`src/rtl/bpsk_tx_scheduler_if.sv`:
```
// Signal bundle between the packet sources/modulator side and bpsk_tx_scheduler.
// The scheduler uses the slave modport; whoever drives the sources and strobes uses master.
interface bpsk_tx_scheduler_if #(
  parameter int PACKET_SIZE = 192,
  parameter int NUM_REQ     = 4
);
  localparam int ID_W = (NUM_REQ > 1) ? $clog2(NUM_REQ) : 1;

  logic [NUM_REQ-1:0]             req;
  logic [NUM_REQ*PACKET_SIZE-1:0] req_packet;
  logic                           abort;
  logic                           bit_next;
  logic [NUM_REQ-1:0]             grant;
  logic [PACKET_SIZE-1:0]         packet_out;
  logic                           ser_load;
  logic                           mod_enable;
  logic                           busy;
  logic [ID_W-1:0]                active_id;
  logic [15:0]                    packets_sent;
  logic                           timeout_err;

  modport master (
    output req, req_packet, abort, bit_next,
    input  grant, packet_out, ser_load, mod_enable, busy, active_id, packets_sent, timeout_err
  );

  modport slave (
    input  req, req_packet, abort, bit_next,
    output grant, packet_out, ser_load, mod_enable, busy, active_id, packets_sent, timeout_err
  );
endinterface

```
`src/rtl/bpsk_tx_scheduler.sv`:
```
// Round-robin scheduler sharing one BPSK transmit path among NUM_REQ packet sources:
// latches the winner, loads the serializer, gates the modulator per bit, then idles a gap.
//
// state | meaning
// IDLE  | no packet in flight; arbitrates among pending requests
// LOAD  | winner latched; serializer load pulse follows
// SEND  | modulator enabled; counting bit_next strobes, watchdog running
// GAP   | mandatory idle time before the next arbitration
module bpsk_tx_scheduler #(
  parameter int PACKET_SIZE = 192,
  parameter int NUM_REQ     = 4,
  parameter int GAP_CYCLES  = 16,
  parameter int TIMEOUT     = 4096
) (
  input  logic               clock,
  input  logic               reset_n,
  bpsk_tx_scheduler_if.slave bus
);
  localparam int ID_W  = (NUM_REQ > 1) ? $clog2(NUM_REQ) : 1;
  localparam int BIT_W = (PACKET_SIZE > 1) ? $clog2(PACKET_SIZE) : 1;
  localparam int WD_W  = (TIMEOUT > 2) ? $clog2(TIMEOUT) : 1;
  localparam int GAP_W = (GAP_CYCLES > 1) ? $clog2(GAP_CYCLES) : 1;
  localparam logic [BIT_W-1:0] BIT_LAST = BIT_W'(PACKET_SIZE - 1);
  localparam logic [WD_W-1:0]  WD_LOAD  = WD_W'(TIMEOUT - 1);
  localparam logic [GAP_W-1:0] GAP_LOAD = GAP_W'((GAP_CYCLES > 0) ? GAP_CYCLES - 1 : 0);

  typedef enum logic [1:0] {S_IDLE, S_LOAD, S_SEND, S_GAP} state_t;

  state_t                 state, next_state;
  logic [ID_W-1:0]        last;
  logic [ID_W-1:0]        cand;
  logic [ID_W-1:0]        pick;
  logic                   pick_valid;
  logic [PACKET_SIZE-1:0] pkt_sel;
  logic [BIT_W-1:0]       bit_cnt;
  logic [WD_W-1:0]        wdog_cnt;
  logic [GAP_W-1:0]       gap_cnt;
  logic                   strobe, idle_tick, finish_ok, wd_fire, send_exit;
  logic [NUM_REQ-1:0]     grant_d;
  logic                   ser_load_d, mod_enable_d, busy_d;

  // Scan starts one past the last winner so a held request waits for all others.
  always_comb begin
    cand       = last;
    pick       = '0;
    pick_valid = 1'b0;
    for (int i = 0; i < NUM_REQ; i++) begin
      cand = (cand == ID_W'(NUM_REQ - 1)) ? '0 : cand + 1'b1;
      if (!pick_valid && bus.req[cand]) begin
        pick       = cand;
        pick_valid = 1'b1;
      end
    end
  end

  always_comb begin
    pkt_sel = '0;
    for (int i = 0; i < NUM_REQ; i++) begin
      if (pick == ID_W'(i)) pkt_sel = bus.req_packet[i*PACKET_SIZE +: PACKET_SIZE];
    end
  end

  // The first SEND cycle has the modulator still disabled, so strobes only count once enabled.
  assign strobe    = (state == S_SEND) && bus.mod_enable && bus.bit_next;
  assign idle_tick = (state == S_SEND) && bus.mod_enable && !bus.bit_next;
  assign finish_ok = strobe && (bit_cnt == '0);
  assign wd_fire   = idle_tick && (wdog_cnt == WD_W'(1));
  assign send_exit = finish_ok || ((state == S_SEND) && bus.abort) || wd_fire;

  always_ff @(posedge clock or negedge reset_n) begin
    if (!reset_n) state <= S_IDLE;
    else          state <= next_state;
  end

  always_comb begin
    next_state = state;
    unique case (state)
      S_IDLE:  if (pick_valid) next_state = S_LOAD;
      S_LOAD:  next_state = S_SEND;
      S_SEND:  if (send_exit) next_state = S_GAP;
      S_GAP:   if (gap_cnt == '0) next_state = S_IDLE;
      default: next_state = S_IDLE;
    endcase
  end

  always_comb begin
    grant_d = '0;
    if ((state == S_IDLE) && pick_valid) grant_d[pick] = 1'b1;
    ser_load_d   = (state == S_LOAD);
    mod_enable_d = (state == S_SEND) && (next_state == S_SEND);
    busy_d       = (next_state != S_IDLE);
  end

  always_ff @(posedge clock or negedge reset_n) begin
    if (!reset_n) begin
      bus.grant        <= '0;
      bus.packet_out   <= '0;
      bus.ser_load     <= 1'b0;
      bus.mod_enable   <= 1'b0;
      bus.busy         <= 1'b0;
      bus.active_id    <= '0;
      bus.packets_sent <= '0;
      bus.timeout_err  <= 1'b0;
      last             <= ID_W'(NUM_REQ - 1);
      bit_cnt          <= '0;
      wdog_cnt         <= '0;
      gap_cnt          <= '0;
    end else begin
      bus.grant      <= grant_d;
      bus.ser_load   <= ser_load_d;
      bus.mod_enable <= mod_enable_d;
      bus.busy       <= busy_d;

      if ((state == S_IDLE) && pick_valid) begin
        bus.packet_out <= pkt_sel;
        bus.active_id  <= pick;
        last           <= pick;
      end

      // Both counters run down; bit_cnt holds bits remaining after the current one.
      if (state == S_LOAD) begin
        bit_cnt  <= BIT_LAST;
        wdog_cnt <= WD_LOAD;
      end else if (strobe) begin
        if (bit_cnt != '0) bit_cnt <= bit_cnt - 1'b1;
        wdog_cnt <= WD_LOAD;
      end else if (idle_tick) begin
        wdog_cnt <= wdog_cnt - 1'b1;
      end

      if (finish_ok) bus.packets_sent <= bus.packets_sent + 16'd1;
      if (wd_fire)   bus.timeout_err  <= 1'b1;

      if ((state == S_SEND) && send_exit)         gap_cnt <= GAP_LOAD;
      else if ((state == S_GAP) && gap_cnt != '0) gap_cnt <= gap_cnt - 1'b1;
    end
  end
endmodule

```
`src/flat_wrapper.sv`:
```
// flat-port wrapper written by rule: the top's interface ports become plain ports
module bpsk_tx_scheduler_flat 
#(
  parameter int PACKET_SIZE = 192,
  parameter int NUM_REQ     = 4,
  parameter int GAP_CYCLES  = 16,
  parameter int TIMEOUT     = 4096
)
  (clock, reset_n, bus_req, bus_req_packet, bus_abort, bus_bit_next, bus_grant, bus_packet_out, bus_ser_load, bus_mod_enable, bus_busy, bus_active_id, bus_packets_sent, bus_timeout_err);
  bpsk_tx_scheduler_if #(.PACKET_SIZE(PACKET_SIZE), .NUM_REQ(NUM_REQ)) bus_i ();
  input  logic clock;
  input  logic reset_n;
  input wire logic [$bits(bus_i.req)-1:0] bus_req;
  input wire logic [$bits(bus_i.req_packet)-1:0] bus_req_packet;
  input wire logic [$bits(bus_i.abort)-1:0] bus_abort;
  input wire logic [$bits(bus_i.bit_next)-1:0] bus_bit_next;
  output wire logic [$bits(bus_i.grant)-1:0] bus_grant;
  output wire logic [$bits(bus_i.packet_out)-1:0] bus_packet_out;
  output wire logic [$bits(bus_i.ser_load)-1:0] bus_ser_load;
  output wire logic [$bits(bus_i.mod_enable)-1:0] bus_mod_enable;
  output wire logic [$bits(bus_i.busy)-1:0] bus_busy;
  output wire logic [$bits(bus_i.active_id)-1:0] bus_active_id;
  output wire logic [$bits(bus_i.packets_sent)-1:0] bus_packets_sent;
  output wire logic [$bits(bus_i.timeout_err)-1:0] bus_timeout_err;
  assign bus_i.req = bus_req;
  assign bus_i.req_packet = bus_req_packet;
  assign bus_i.abort = bus_abort;
  assign bus_i.bit_next = bus_bit_next;
  assign bus_grant = bus_i.grant;
  assign bus_packet_out = bus_i.packet_out;
  assign bus_ser_load = bus_i.ser_load;
  assign bus_mod_enable = bus_i.mod_enable;
  assign bus_busy = bus_i.busy;
  assign bus_active_id = bus_i.active_id;
  assign bus_packets_sent = bus_i.packets_sent;
  assign bus_timeout_err = bus_i.timeout_err;
  bpsk_tx_scheduler #(.PACKET_SIZE(PACKET_SIZE), .NUM_REQ(NUM_REQ), .GAP_CYCLES(GAP_CYCLES), .TIMEOUT(TIMEOUT)) u_core (.clock(clock), .reset_n(reset_n), .bus(bus_i));
endmodule
```
`config.mk`:
```
export PLATFORM = ihp-sg13g2
export DESIGN_NAME = bpsk_tx_scheduler_flat
export DESIGN_NICKNAME = d
export VERILOG_FILES = /design/src/rtl/bpsk_tx_scheduler_if.sv /design/src/rtl/bpsk_tx_scheduler.sv /design/src/flat_wrapper.sv
export SDC_FILE = /design/constraint.sdc
export NUM_CORES = 1
export LEC_CHECK = 0
export BUFFER_PORTS_ARGS = -buffer_cell sg13g2_buf_2
export CELL_PAD_IN_SITES_DETAIL_PLACEMENT = 0
export CELL_PAD_IN_SITES_GLOBAL_PLACEMENT = 1
export CORE_AREA = 20 20 323 326
export DETAILED_ROUTE_END_ITERATION = 10
export DIE_AREA = 0 0 343 346
export PLACE_DENSITY = 0.74
export SLEW_MARGIN = 40
export SYNTH_ARGS = -nofsm -noshare
export SYNTH_HDL_FRONTEND = slang
export SYNTH_SLANG_ARGS = --single-unit
export TNS_END_PERCENT = 10
```
`constraint.sdc`:
```
create_clock -name clock -period 4.08 [get_ports clock]
set_input_delay 0.816 -clock clock [delete_from_list [all_inputs] [get_ports clock]]
set_output_delay 0.816 -clock clock [all_outputs]
set_load 0.005 [all_outputs]
```
# Word level (Yosys, flattened, before mapping)
# Cells that the tools add are included.
# Widths: inputs -> output; s select.
# word_totals
ramBits,0
n_memories,0
mem_bits_ro,0
ff_bits,246
elab_cells,110
in_bits,776
latchBits,0
# op_classes
shifts,0
mux,39
eq_ne,12
n_div,0
reduce_logical,32
bitwise,0
multipliers,0
n_addsub,8
n_lt_le_gt_ge,6
# op_table
cell,count
$mux 192,4
$mux 12,3
$mux 8,3
$mux 2,11
$eq 2x2->1 const B,9
$add 16x1->16 const B,1
$lt 2x3->1 const B,5
$logic_and 1x1->1,14
$eq 12x1->1 const B,1
$mux 4,3
$sub 12x1->12 const B,1
$mux 1,9
$add 2x1->2 const B,4
$bmux 1 s2,4
$logic_not 8->1,1
$pmux 2 s4,1
$reduce_bool 2->1,4
$reduce_bool 8->1,1
$sub 8x1->8 const B,1
$eq 2x1->1 const B,2
$logic_not 1->1,4
$logic_not 2->1,2
$logic_not 4->1,1
$reduce_bool 4->1,1
6 further kinds,7

# Logic depth before layout (Yosys ltp)
# Gate-level depths: netlist of run 1.
# logic_depth
depth_word,19
ltp_mapped,11

# Worst setup path before layout of run 1
# No wires, ideal clock.
# synth_timing
kind,input port to flip-flop
startpoint,input port bus_req[0]
endpoint,"register, netlist name u_core.bus.packet_out[100]"
required_ns,3.953
path_slack_ns,2.150
arrival_ns,1.803
path_stages,10
cell_sequence,buf_4 > or2_1 > buf_4 > a221oi_1 > buf_2 > buf_8 > buf_4 > mux2_1 > a22oi_1 > a22oi_1
# synth_via
elab_chain_len,17
word_cells_on_any_way,31
# synth_rtl
element,line_no,text
from (decl),flat_wrapper.sv:13,input wire logic [$bits(bus_i.req)-1:0] bus_req;
$bmux 1 s2,bpsk_tx_scheduler.sv:49,if (!pick_valid && bus.req[cand]) begin
$mux 1 (not written as such),bpsk_tx_scheduler.sv:49,
$mux 1,bpsk_tx_scheduler.sv:49,
$logic_not 1->1,bpsk_tx_scheduler.sv:49,
$logic_and 1x1->1,bpsk_tx_scheduler.sv:49,
$mux 1,bpsk_tx_scheduler.sv:49,
$logic_not 1->1,bpsk_tx_scheduler.sv:49,
$logic_and 1x1->1,bpsk_tx_scheduler.sv:49,
$mux 1,bpsk_tx_scheduler.sv:49,
$logic_not 1->1,bpsk_tx_scheduler.sv:49,
$logic_and 1x1->1,bpsk_tx_scheduler.sv:49,
$mux 2,bpsk_tx_scheduler.sv:49,
$logic_not 2->1,bpsk_tx_scheduler.sv:59,if (pick == ID_W'(i)) pkt_sel = bus.req_packet[i*PACKET_SIZE +: PACKET_SIZE];
$mux 192 (4 in a row),bpsk_tx_scheduler.sv:59,
# Parallel ways exist; a longest one is shown, timed or not. The select of a mux whose other input is x is not followed.
# A chain may end at the register's enable or synchronous reset.

# Worst setup path after layout of run 1
# layout_timing
startpoint,input port bus_req[1]
endpoint,"register, netlist name u_core.bus.packet_out[9]"
# layout_via
elab_chain_len,17
word_cells_on_any_way,31
# layout_rtl
element,line_no
$bmux 1 s2,bpsk_tx_scheduler.sv:49
$mux 1 (not written as such),bpsk_tx_scheduler.sv:49
$mux 1,bpsk_tx_scheduler.sv:49
$logic_not 1->1,bpsk_tx_scheduler.sv:49
$logic_and 1x1->1,bpsk_tx_scheduler.sv:49
$mux 1,bpsk_tx_scheduler.sv:49
$logic_not 1->1,bpsk_tx_scheduler.sv:49
$logic_and 1x1->1,bpsk_tx_scheduler.sv:49
$mux 1,bpsk_tx_scheduler.sv:49
$logic_not 1->1,bpsk_tx_scheduler.sv:49
$logic_and 1x1->1,bpsk_tx_scheduler.sv:49
$mux 2,bpsk_tx_scheduler.sv:49
$logic_not 2->1,bpsk_tx_scheduler.sv:59
$mux 192 (4 in a row),bpsk_tx_scheduler.sv:59
# Parallel ways exist; a longest one is shown, timed or not. The select of a mux whose other input is x is not followed.

==> impl_summary.log, run 1 <==
[metrics] status: complete, no violations
[metrics] sum of negative setup slack: 0 ps
[metrics] post-detailed-routing wire length: 122 mm
[metrics] static leakage power: 3610 nW
[metrics] DRC Markers: 0
[metrics] net switching power: 2.75 mW
[metrics] Antenna Cells: 0
[metrics] global-route usage over all layers: 0.128
[metrics] Die Footprint: 0.119 mm2
[metrics] worst hold path type: register to register
[metrics] sequential area share after synthesis: 0.454
[metrics] CP required: 4210 ps
[metrics] number of max-fanout violations in the final report: 0
[metrics] clock-pin slew reported for the worst setup and hold paths after clock tree synthesis: 30 ps
[metrics] crit path setup slack, layout: 1600 ps
[metrics] cell types with the largest area share after synthesis: sg13g2_dfrbpq_1 45%, sg13g2_mux2_1 13%, sg13g2_a22oi_1 11%
[metrics] CTS Sinks: 246
[metrics] internal power: 7.10 mW
[metrics] Gate Count Post-Synth: 1594
[metrics] maximum number of pins on one net before global-route repair: 9
[metrics] startpoint class of the critical path: input port
[metrics] share of cells above drive strength 1: 0.391
[metrics] Area Overhead vs Synth: 41.4%
[metrics] worst-path maximum fanout: 8
[metrics] sum of overflow across all layers after global routing: 0
[metrics] Max rail drop VDD: 5030 uV
[metrics] IO Pins: 994
[metrics] post-synthesis cell type with the largest combined area: sg13g2_dfrbpq_1
[metrics] Final Hold Viols: 0
[metrics] transition time at the pin with the least slew margin: 787 ps
[metrics] remaining max-slew budget at the tightest pin: 0.686
[metrics] number of nets with antenna violations after detailed routing: 0
[metrics] post-detailed-route wirelength per cell: 45.2 um
[metrics] number of port buffers: 993
[metrics] synthesized area divided by synthesized cell count: 16.7 um2
[metrics] Finish-stage setup viols: 0
[metrics] maximum clock rate: 404 MHz
[metrics] power share of the combinational group: 0.315
[metrics] share of the core filled with cells in the final layout: 0.411
[metrics] final setup skew: 8.30 ps
[metrics] PwrDens: 263 mW/mm2
[metrics] root cell of the clock tree: sg13g2_buf_16
[metrics] FF+latch count, synth: 246
[metrics] antenna violations before repair: 0
[metrics] top cell type's share of synthesized area: 0.454
[metrics] part of the power in registers: 0.456
[metrics] detailed-route vias per instance: 6.39
[metrics] Max Cap Viol: 0
[metrics] clock network fraction of design power: 0.229
[metrics] switching share of power: 0.279
[metrics] instance area at placement: 0.0357 mm2
[metrics] final standard cell count with taps included and fillers excluded: 2706
[metrics] number of resized instances in the post-cts repair step: 0
[metrics] count of inserted tapcells: 0
[metrics] Mapped Nets: 2370
[metrics] Inst Count DP: 2664
[metrics] # hold bufs at CTS: 0
[metrics] worst-case clock buffer depth: 3
[metrics] Post-Synthesis Cell Area: 0.0266 mm2
[metrics] starting density of the core: 0.290
[metrics] CTS tree: done
[metrics] die width: 343 um
[metrics] via count of the first global-routing pass: 18100
[metrics] Layout Cell Area excl Fill: 0.0376 mm2
[metrics] worst slack at placement: 1350 ps
[metrics] kind of end point of the critical path: register
[metrics] total number of placement rows: 80
[metrics] number of buffers inserted during clock tree synthesis: 40
[metrics] nets@finish: 3482
[metrics] clock latency on the worst-skew pair: 270 ps
[metrics] die span in y: 346 um
[metrics] arrival time worst endpoint: 2610 ps
[metrics] minimum clock period after layout: 2480 ps
[metrics] via count: 17300
[metrics] violation count after the first detailed-route iteration: 1253
[metrics] HPWL Detailed: 107 mm
[metrics] RSZ-0062 raised after global routing: false
[metrics] Power Total: 9.86 mW
[metrics] distinct cell type count of the synthesized netlist: 31
[metrics] Final Cycle Share: 0.607
[metrics] Synthesis Warnings: 1
[metrics] global-route wire length before repair: 164 mm
[metrics] final weighted congestion in routability-driven placement: 0.697
[metrics] final hold slack: 279 ps
[metrics] H-tree depth reported by CTS: 3
[metrics] post-CTS repair timing setup buffer count: 0
[metrics] number of pins exceeding their max-slew limit in the final report: 0
[metrics] start-to-end type of the worst setup path: input port to register
[metrics] Std-Cell Core Area: 0.0914 mm2
[metrics] drt pass-1 iters: 4
==> cell families (layout without fill, tap and decap cells) <==
| family | count (synthesis) | count (layout) | synth area share |
|---|---|---|---|
| AO/OA/AOI/OAI | 507 | 507 | 0.215 |
| XOR/XNOR | 22 | 22 | 0.0120 |
| buffers and inverters | 375 | 1487 | 0.108 |
| flip-flops | 246 | 246 | 0.454 |
| multiplexers | 193 | 193 | 0.132 |
| AND/OR/NAND/NOR | 251 | 251 | 0.0791 |
==> metal layers <==
metal   track usage  share of wire  routed length, um  vias to the layer above
Metal3        0.226           0.49              59700                      603
Metal5            0        0.00035                 43                        -
Metal1            -              -                  -                     8208
Metal2        0.286           0.47              57300                     8459
Metal4      0.00582          0.042               5190                        8
==> sequential cells by signal, summed over array words and instances, names as in the netlist, 2 cells and up <==
register,count
u_core.state,2
u_core.wdog_cnt,12
u_core.last,2
u_core.bit_cnt,8
u_core.bus.packet_out,192
u_core.bus.active_id,2
u_core.gap_cnt,4
u_core.bus.grant,4
u_core.bus.packets_sent,16
==> Yosys cell counts <==
cell             number
sg13g2_a21oi_1       96
sg13g2_a221oi_1     113
sg13g2_a22oi_1      280
sg13g2_and2_1         9
sg13g2_and3_1         3
sg13g2_and4_1         5
sg13g2_buf_1         61
sg13g2_buf_16         1
sg13g2_buf_2         72
sg13g2_buf_4         27
sg13g2_buf_8          9
sg13g2_dfrbpq_1     246
sg13g2_inv_1        205
sg13g2_mux2_1       193
sg13g2_nand2_1      138
sg13g2_nand2b_1      12
sg13g2_nand3_1       17
sg13g2_nand3b_1       3
sg13g2_nand4_1        7
sg13g2_nor2_1        25
sg13g2_nor2b_1        8
sg13g2_nor3_1         6
sg13g2_nor3_2         2
sg13g2_nor4_1         5
sg13g2_nor4_2         2
sg13g2_o21ai_1       18
sg13g2_or2_1          7
sg13g2_or3_1          1
sg13g2_or4_1          1
sg13g2_xnor2_1       11
sg13g2_xor2_1        11
==> power by group through the flow <==
stage / combinational (mW) / clock [mW] / sequential [mW]
6_report: 3.11 / 2.26 / 4.50
5_1_grt: 3.36 / 2.36 / 4.55
4_1_cts: 3.09 / 2.26 / 4.49
3_5_place_dp: 3.10 / 0 / 4.50
3_3_place_gp: 3.05 / 0 / 4.49
2_1_floorplan: 1.59 / 0 / 4.44
==> layout make-up <==
cell class              instances  area (um2)
fillers                      5782       53900
flip-flops and latches        246       12100
multi-input cells             973       11600
repair buffers               1240       10900
clock buffers                  41        1860
inverters                     205        1120
clock inverters                 1        7.26
==> cell usage in the layout, fill, tap and decap left out, types with 17 or more instances in the layout <==
cell                n
sg13g2_nor2_1      25
sg13g2_buf_16      41
sg13g2_a21oi_1     96
sg13g2_a22oi_1    280
sg13g2_nand2_1    138
sg13g2_buf_2     1005
sg13g2_nand3_1     17
sg13g2_o21ai_1     18
sg13g2_mux2_1     193
sg13g2_inv_1      205
sg13g2_dfrbpq_1   246
sg13g2_buf_1      229
sg13g2_a221oi_1   113
==> worst paths after layout <==
| path | depth (start not counted) | slack, ps | startpoint | to |
|---|---|---|---|---|
| worst max-delay path | 11 | 1600 | bus_req[1] | u_core.bus.packet_out[9]$_DFFE_PN0P_ |
| worst min-delay path | 1 | 280 | u_core.wdog_cnt[11]$_DFFE_PN0P_ | u_core.wdog_cnt[11]$_DFFE_PN0P_ |
| worst max register to register | 10 | 2030 | u_core.last[1]$_DFFE_PN1P_ | u_core.bus.packet_out[9]$_DFFE_PN0P_ |
| worst min register to register | 1 | 280 | u_core.wdog_cnt[11]$_DFFE_PN0P_ | u_core.wdog_cnt[11]$_DFFE_PN0P_ |
| max in group asynchronous | 5 | 2170 | reset_n | u_core.wdog_cnt[5]$_DFFE_PN0P_ |
| min in group asynchronous | 2 | 1010 | reset_n | u_core.bus.packet_out[115]$_DFFE_PN0P_ |
==> worst max-delay path: stages <==
cell and delay (ps):
sg13g2_buf_2 100, sg13g2_or2_1 150, sg13g2_a221oi_1 180, sg13g2_buf_2 190
sg13g2_buf_4 170, sg13g2_buf_1 140, sg13g2_buf_1 240, sg13g2_buf_1 250
sg13g2_mux2_1 210, sg13g2_a22oi_1 80, sg13g2_a22oi_1 70
No activity file was read; power rests on OpenSTA's default activity.
==> run 2, diff against run 1 <==
--- a/config.mk
+++ b/config.mk
@@ -8,10 +8,11 @@
 export BUFFER_PORTS_ARGS = -buffer_cell sg13g2_buf_2
 export CELL_PAD_IN_SITES_DETAIL_PLACEMENT = 0
 export CELL_PAD_IN_SITES_GLOBAL_PLACEMENT = 1
-export CORE_AREA = 20 20 323 326
+export CORE_ASPECT_RATIO = 1.25
+export CORE_MARGIN = 20
+export CORE_UTILIZATION = 31
 export DETAILED_ROUTE_END_ITERATION = 10
-export DIE_AREA = 0 0 343 346
-export PLACE_DENSITY = 0.74
+export PLACE_DENSITY = 0.81
 export SLEW_MARGIN = 40
 export SYNTH_ARGS = -nofsm -noshare
 export SYNTH_HDL_FRONTEND = slang
==> constraint.sdc (replaced) <==
create_clock -name clock -period 2 [get_ports clock]
set_input_delay 0.4 -clock clock [delete_from_list [all_inputs] [get_ports clock]]
set_output_delay 0.4 -clock clock [all_outputs]
set_load 0.005 [all_outputs]
==> impl_summary.log, run 2 (same netlist as run 1, synthesis figures left out) <==
[metrics] startpoint class of the critical path: register
[metrics] CTS tree: done
[metrics] number of flip-flops under the largest register name: 192 (unchanged)
[metrics] global-route usage over all layers: 0.134 (+0.00603)
[metrics] slowest cell on the critical path: sg13g2_a221oi_1
[metrics] worst hold path type: register to register
[metrics] transition time at the pin with the least slew margin: 453 ps (-334 ps)
[metrics] number of nets with antenna violations after detailed routing: 0 (unchanged)
[metrics] static leakage power: 3130 nW (-13%)
[metrics] Finish-stage setup viols: 0 (unchanged)
[metrics] number of buffers inserted during clock tree synthesis: 40 (unchanged)
[metrics] worst-case clock buffer depth: 3 (unchanged)
[metrics] global-route wire length before repair: 160 mm (-2.0%)
[metrics] critical path, cell by cell: buf_1 -> a21oi_1 -> a221oi_1 -> buf_8 -> buf_8 -> buf_1 -> mux2_1 -> a22oi_1 -> a22oi_1
[metrics] total number of placement rows: 85 (+6.3%)
[metrics] share of cells above drive strength 1: 0.408 (+0.0175)
[metrics] Area Overhead vs Synth: 44.5%
[metrics] Max Cap Viol: 0 (unchanged)
[metrics] sum of overflow across all layers after global routing: 0 (unchanged)
[metrics] IO Pins: 994 (unchanged)
[metrics] PwrDens: 530 mW/mm2 (+100%)
[metrics] # hold bufs at CTS: 0 (unchanged)
[metrics] start-to-end type of the worst setup path: register to register
[metrics] CP top delay family: buffers and inverters
[metrics] largest registers in the final layout: u_core.bus.packet_out: 192 flops, u_core.bus.packets_sent: 16 flops, u_core.wdog_cnt: 12 flops
[metrics] arrival time worst endpoint: 1900 ps (-710 ps)
[metrics] Critical Path Max Stage Delay: 270 ps (+20 ps)
[metrics] Metal2 routed wirelength after detailed routing: 53.5 mm (-6.6%)
[metrics] Final Hold Viols: 0 (unchanged)
[metrics] die width: 302 um (-12%)
[metrics] Die Footprint: 0.111 mm2 (-6.6%)
[metrics] Max rail drop VDD: 7000 uV (+39%)
[metrics] number of max-fanout violations in the final report: 0 (unchanged)
[metrics] post-detailed-routing wire length: 120 mm (-1.9%)
[metrics] maximum number of pins on one net before global-route repair: 9 (unchanged)
[metrics] RSZ-0062 raised after global routing: false
[metrics] final setup skew: 5.58 ps (-2.72 ps)
[metrics] nets@finish: 3528 (+1.3%)
[metrics] post-detailed-route wirelength per cell: 43.6 um (-3.5%)
[metrics] HPWL Detailed: 105 mm (-1.6%)
[metrics] Std-Cell Core Area: 0.0841 mm2 (-8.1%)
[metrics] CP required: 2140 ps (-2070 ps)
[metrics] die span in y: 367 um (+6.1%)
[metrics] starting density of the core: 0.316 (+0.0255)
[metrics] worst-path maximum fanout: 8 (unchanged)
[metrics] CTS Sinks: 246 (unchanged)
[metrics] clock-pin slew reported for the worst setup and hold paths after clock tree synthesis: 30 ps (about the same)
[metrics] most frequent standard cell in the layout excluding fill and tap cells: sg13g2_buf_2
[metrics] kind of end point of the critical path: register
[metrics] H-tree depth reported by CTS: 3 (unchanged)
[metrics] routed wl Metal4: 5.14 mm (-1.1%)
[metrics] status: complete, no violations
[metrics] leading cell types in the layout, fill and taps excluded: 1043 x sg13g2_buf_2, 280 x sg13g2_a22oi_1, 246 x sg13g2_dfrbpq_1
[metrics] antenna violations before repair: 0 (unchanged)
[metrics] most flop-heavy register: u_core.bus.packet_out
[metrics] post-CTS repair timing setup buffer count: 0 (unchanged)
[metrics] Bufs and invs on worst path: 4 (-2)
[metrics] drt pass-1 iters: 5 (+1)
[metrics] number of resized instances in the post-cts repair step: 0 (unchanged)
[metrics] number of pins exceeding their max-slew limit in the final report: 0 (unchanged)
[metrics] DRC Markers: 0 (unchanged)
[metrics] via count: 17200 (-0.22%)
[metrics] violation count after the first detailed-route iteration: 1120 (-11%)
[metrics] number of port buffers: 993 (unchanged)
[metrics] clock latency on the worst-skew pair: 270 ps (about the same)
[metrics] count of inserted tapcells: 0 (unchanged)
[metrics] remaining max-slew budget at the tightest pin: 0.819 (+0.133)
[metrics] root cell of the clock tree: sg13g2_buf_16
[metrics] final weighted congestion in routability-driven placement: 0.712 (+2.1%)
[metrics] Metal3 routed wirelength: 61.2 mm (+2.5%)
[metrics] Final Cycle Share: 0.882
[metrics] sum of negative setup slack: 0 ps (unchanged)
[metrics] minimum clock period after layout: 1760 ps
[metrics] via count of the first global-routing pass: 17900 (-1.3%)
[metrics] Antenna Cells: 0 (unchanged)
[metrics] detailed-route vias per instance: 6.26 (-1.9%)
[metrics] maximum clock rate: 567 MHz
[metrics] Power Total: 20.3 mW (+110%)
run 2: worst paths after layout:
kind / startpoint / endpoint / slack [ps] / cells past startpoint
worst max-delay path: u_core.last[0]$_DFFE_PN1P_ / u_core.bus.packet_out[22]$_DFFE_PN0P_ / 240 / 9
worst min-delay path: u_core.bus.timeout_err$_DFFE_PN0P_ / u_core.bus.timeout_err$_DFFE_PN0P_ / 280 / 1
worst max register to register: u_core.last[0]$_DFFE_PN1P_ / u_core.bus.packet_out[22]$_DFFE_PN0P_ / 240 / 9
worst min register to register: u_core.bus.timeout_err$_DFFE_PN0P_ / u_core.bus.timeout_err$_DFFE_PN0P_ / 280 / 1
max in group asynchronous: reset_n / u_core.bus.packet_out[81]$_DFFE_PN0P_ / 920 / 5
min in group asynchronous: reset_n / u_core.bus.packet_out[176]$_DFFE_PN0P_ / 440 / 1
run 2: per-layer routing:
layer | GRT usage | vias up | share of wire
Metal3 | 0.242 | 606 | 0.51
Metal4 | 0.00606 | 5 | 0.043
Metal2 | 0.292 | 8323 | 0.45
Metal1 | - | 8306 | -
Metal5 | 0 | - | 0.00028
run 2: per-stage QoR:
stage	hold slack, ps	cell area, um2	worst slack (ps)	std cells	utilization
2_1_floorplan	257	26600	486	1594	-
3_3_place_gp	268	36500	151	2709	0.434
3_5_place_dp	275	36500	75.8	2710	0.434
4_1_cts	282	38400	244	2752	0.456
5_1_grt	290	38400	162	2752	0.456
6_report	279	38400	236	2752	0.456
run 2: layout make-up:
type | count | area [um2]
clock buffers | 41 | 1860
clock inverters | 1 | 7.26
fillers | 5110 | 45700
inverters | 205 | 1120
multi-input cells | 973 | 11600
flip-flops and latches | 246 | 12100
repair buffers | 1286 | 11700
run 2: worst register-to-register path, stage delays in order (launching register included):
cell	delay, ps
sg13g2_dfrbpq_1	220
sg13g2_buf_1	140
sg13g2_a21oi_1	130
sg13g2_a221oi_1	270
sg13g2_buf_8	170
sg13g2_buf_8	110
sg13g2_buf_1	210
sg13g2_mux2_1	220
sg13g2_a22oi_1	100
sg13g2_a22oi_1	70
run 2: power by group:
group	total [mW]	internal, mW	switching [mW]
Combinational	6.54	3.22	3.32
Clock	4.59	2.99	1.60
Sequential	9.19	8.55	0.644
==> run 3, diff against run 2 <==
--- a/config.mk
+++ b/config.mk
@@ -13,6 +13,7 @@
 export CORE_UTILIZATION = 31
 export DETAILED_ROUTE_END_ITERATION = 10
 export PLACE_DENSITY = 0.81
+export REMOVE_ABC_BUFFERS = 1
 export SLEW_MARGIN = 40
 export SYNTH_ARGS = -nofsm -noshare
 export SYNTH_HDL_FRONTEND = slang
==> impl_summary.log, run 3 (same netlist as run 1, synthesis figures left out) <==
[metrics] RSZ-0062 raised after global routing: false
[metrics] clock-pin slew reported for the worst setup and hold paths after clock tree synthesis: 20 ps (about the same)
[metrics] number of max-fanout violations in the final report: 0 (unchanged)
[metrics] PwrDens: 530 mW/mm2 (about the same)
[metrics] depth of the worst register-to-register path: 8 (-1)
[metrics] via count of the first global-routing pass: 18200 (+1.7%)
[metrics] worst hold path type: register to register
[metrics] CTS tree: done
[metrics] post-CTS repair timing setup buffer count: 0 (unchanged)
[metrics] violation count after the first detailed-route iteration: 1301 (+16%)
[metrics] # hold bufs at CTS: 0 (unchanged)
[metrics] global-route usage over all layers: 0.141 (+0.00667)
[metrics] share of the core filled with cells in the final layout: 0.455 (-0.00199)
[metrics] Area Overhead vs Synth: 43.8%
[metrics] cell count of the worst hold path: 1 (unchanged)
[metrics] Power Total: 20.2 mW (-0.44%)
[metrics] leading cell types in the layout, fill and taps excluded: 1028 x sg13g2_buf_2, 280 x sg13g2_a22oi_1, 246 x sg13g2_dfrbpq_1
[metrics] Max rail drop VDD: 12100 uV (+72%)
[metrics] start-to-end type of the worst setup path: input port to register
[metrics] most frequent standard cell in the layout excluding fill and tap cells: sg13g2_buf_2
[metrics] worst setup slack for register-to-register paths: 350 ps (+110 ps)
[metrics] HPWL Detailed: 111 mm (+6.0%)
[metrics] die width: 302 um (unchanged)
[metrics] global-route wire length before repair: 167 mm (+3.9%)
[metrics] IO Pins: 994 (unchanged)
[metrics] minimum clock period after layout: 1670 ps (-91.8 ps)
[metrics] Max Cap Viol: 0 (unchanged)
[metrics] min-delay src: u_core.wdog_cnt[11]$_DFFE_PN0P_
[metrics] post-detailed-route wirelength per cell: 46.1 um (+5.8%)
[metrics] H-tree depth reported by CTS: 3 (unchanged)
[metrics] Final Hold Viols: 0 (unchanged)
[metrics] reg2reg start: u_core.last[1]$_DFFE_PN1P_
[metrics] sum of overflow across all layers after global routing: 0 (unchanged)
[metrics] post-detailed-routing wire length: 127 mm (+5.6%)
[metrics] root cell of the clock tree: sg13g2_buf_16
[metrics] most flop-heavy register: u_core.bus.packet_out
[metrics] number of resized instances in the post-cts repair step: 0 (unchanged)
[metrics] number of pins exceeding their max-slew limit in the final report: 0 (unchanged)
[metrics] kind of end point of the critical path: register
[metrics] share of cells above drive strength 1: 0.401 (-0.00712)
[metrics] Reg-to-Reg End: u_core.bus.packet_out[189]$_DFFE_PN0P_
[metrics] arrival time worst endpoint: 1810 ps (-90 ps)
[metrics] status: complete, no violations
[metrics] CTS Sinks: 246 (unchanged)
[metrics] remaining max-slew budget at the tightest pin: 0.859 (+0.0397)
[metrics] static leakage power: 3140 nW (+0.47%)
[metrics] clock latency on the worst-skew pair: 270 ps (about the same)
[metrics] via count: 17700 (+2.5%)
[metrics] Die Footprint: 0.111 mm2 (unchanged)
[metrics] maximum number of pins on one net before global-route repair: 9 (unchanged)
[metrics] detailed-route vias per instance: 6.44 (+2.7%)
[metrics] starting density of the core: 0.316 (unchanged)
[metrics] startpoint class of the critical path: input port
[metrics] maximum clock rate: 598 MHz (+5.5%)
[metrics] Finish-stage setup viols: 0 (unchanged)
[metrics] count of inserted tapcells: 0 (unchanged)
[metrics] total number of placement rows: 85 (unchanged)
[metrics] antenna violations before repair: 3 (+3)
[metrics] number of nets with antenna violations after detailed routing: 0 (unchanged)
[metrics] nets@finish: 3522 (-0.17%)
[metrics] Endpoint, Worst Hold: u_core.wdog_cnt[11]$_DFFE_PN0P_
[metrics] final setup skew: 6.73 ps (+1.15 ps)
[metrics] Std-Cell Core Area: 0.0841 mm2 (unchanged)
[metrics] worst-path maximum fanout: 8 (unchanged)
[metrics] Antenna Cells: 0 (unchanged)
[metrics] largest registers in the final layout: u_core.bus.packet_out: 192 flops, u_core.bus.packets_sent: 16 flops, u_core.wdog_cnt: 12 flops
[metrics] worst-case clock buffer depth: 3 (unchanged)
[metrics] number of flip-flops under the largest register name: 192 (unchanged)
[metrics] Final Cycle Share: 0.836 (-0.0459)
[metrics] transition time at the pin with the least slew margin: 353 ps (-99.6 ps)
[metrics] CP required: 2140 ps (about the same)
[metrics] drt pass-1 iters: 5 (unchanged)
[metrics] die span in y: 367 um (unchanged)
[metrics] final weighted congestion in routability-driven placement: 0.703 (-1.3%)
[metrics] number of port buffers: 993 (unchanged)
[metrics] DRC Markers: 0 (unchanged)
[metrics] number of buffers inserted during clock tree synthesis: 40 (unchanged)
run 3: through the flow:
stage          hold WS (ps)  worst slack [ps]   TNS, ps  cell area [um2]  std cells
2_1_floorplan           257             -8970  -1767790            24800       1424
3_3_place_gp            269               145         0            36300       2704
3_5_place_dp            277              81.7         0            36300       2704
4_1_cts                 283               380         0            38200       2746
5_1_grt                 294               236         0            38200       2746
6_report                282               327         0            38200       2746
run 3: worst max path at each step:
stage                                           from                                endpoint  slack, ps  depth (start not counted)
final                                     bus_req[1]  u_core.bus.packet_out[189]$_DFFE_PN0P_        330                          9
after global routing      u_core.last[1]$_DFFE_PN1P_  u_core.bus.packet_out[141]$_DFFE_PN0P_        240                          8
after CTS                 u_core.last[1]$_DFFE_PN1P_  u_core.bus.packet_out[189]$_DFFE_PN0P_        380                          8
after detailed placement                  bus_req[1]  u_core.bus.packet_out[189]$_DFFE_PN0P_         80                          9
after global placement                    bus_req[1]   u_core.bus.packet_out[41]$_DFFE_PN0P_        150                          9
after floorplan                           bus_req[0]   u_core.bus.packet_out[86]$_DFFE_PN0P_      -8970                          5
run 3: layer usage:
metal | routed length (um) | global-route usage | up-vias
Metal1 | - | - | 8304
Metal2 | 53500 | 0.298 | 8623
Metal3 | 66200 | 0.260 | 722
Metal4 | 6620 | 0.00689 | 24
Metal5 | 251 | 0 | -
run 3: critical path, cell delays in order:
cell and delay (ps):
sg13g2_buf_2 100, sg13g2_or2_1 150, sg13g2_a221oi_1 230, sg13g2_buf_4 220
sg13g2_buf_2 170, sg13g2_buf_2 180, sg13g2_mux2_1 190, sg13g2_a22oi_1 90
sg13g2_a22oi_1 70
run 3: where the power goes:
part | internal, mW | switching (mW) | total, mW
Clock | 2.99 | 1.61 | 4.60
Combinational | 3.13 | 3.31 | 6.44
Sequential | 8.55 | 0.658 | 9.21
run 3: layout make-up:
type	count	area [um2]
Clock buffer	41	1860
Clock inverter	1	7.26
Fill cell	5059	45800
Inverter	205	1120
Multi-Input combinational cell	973	11600
Sequential cell	246	12100
Timing Repair Buffer	1280	11500
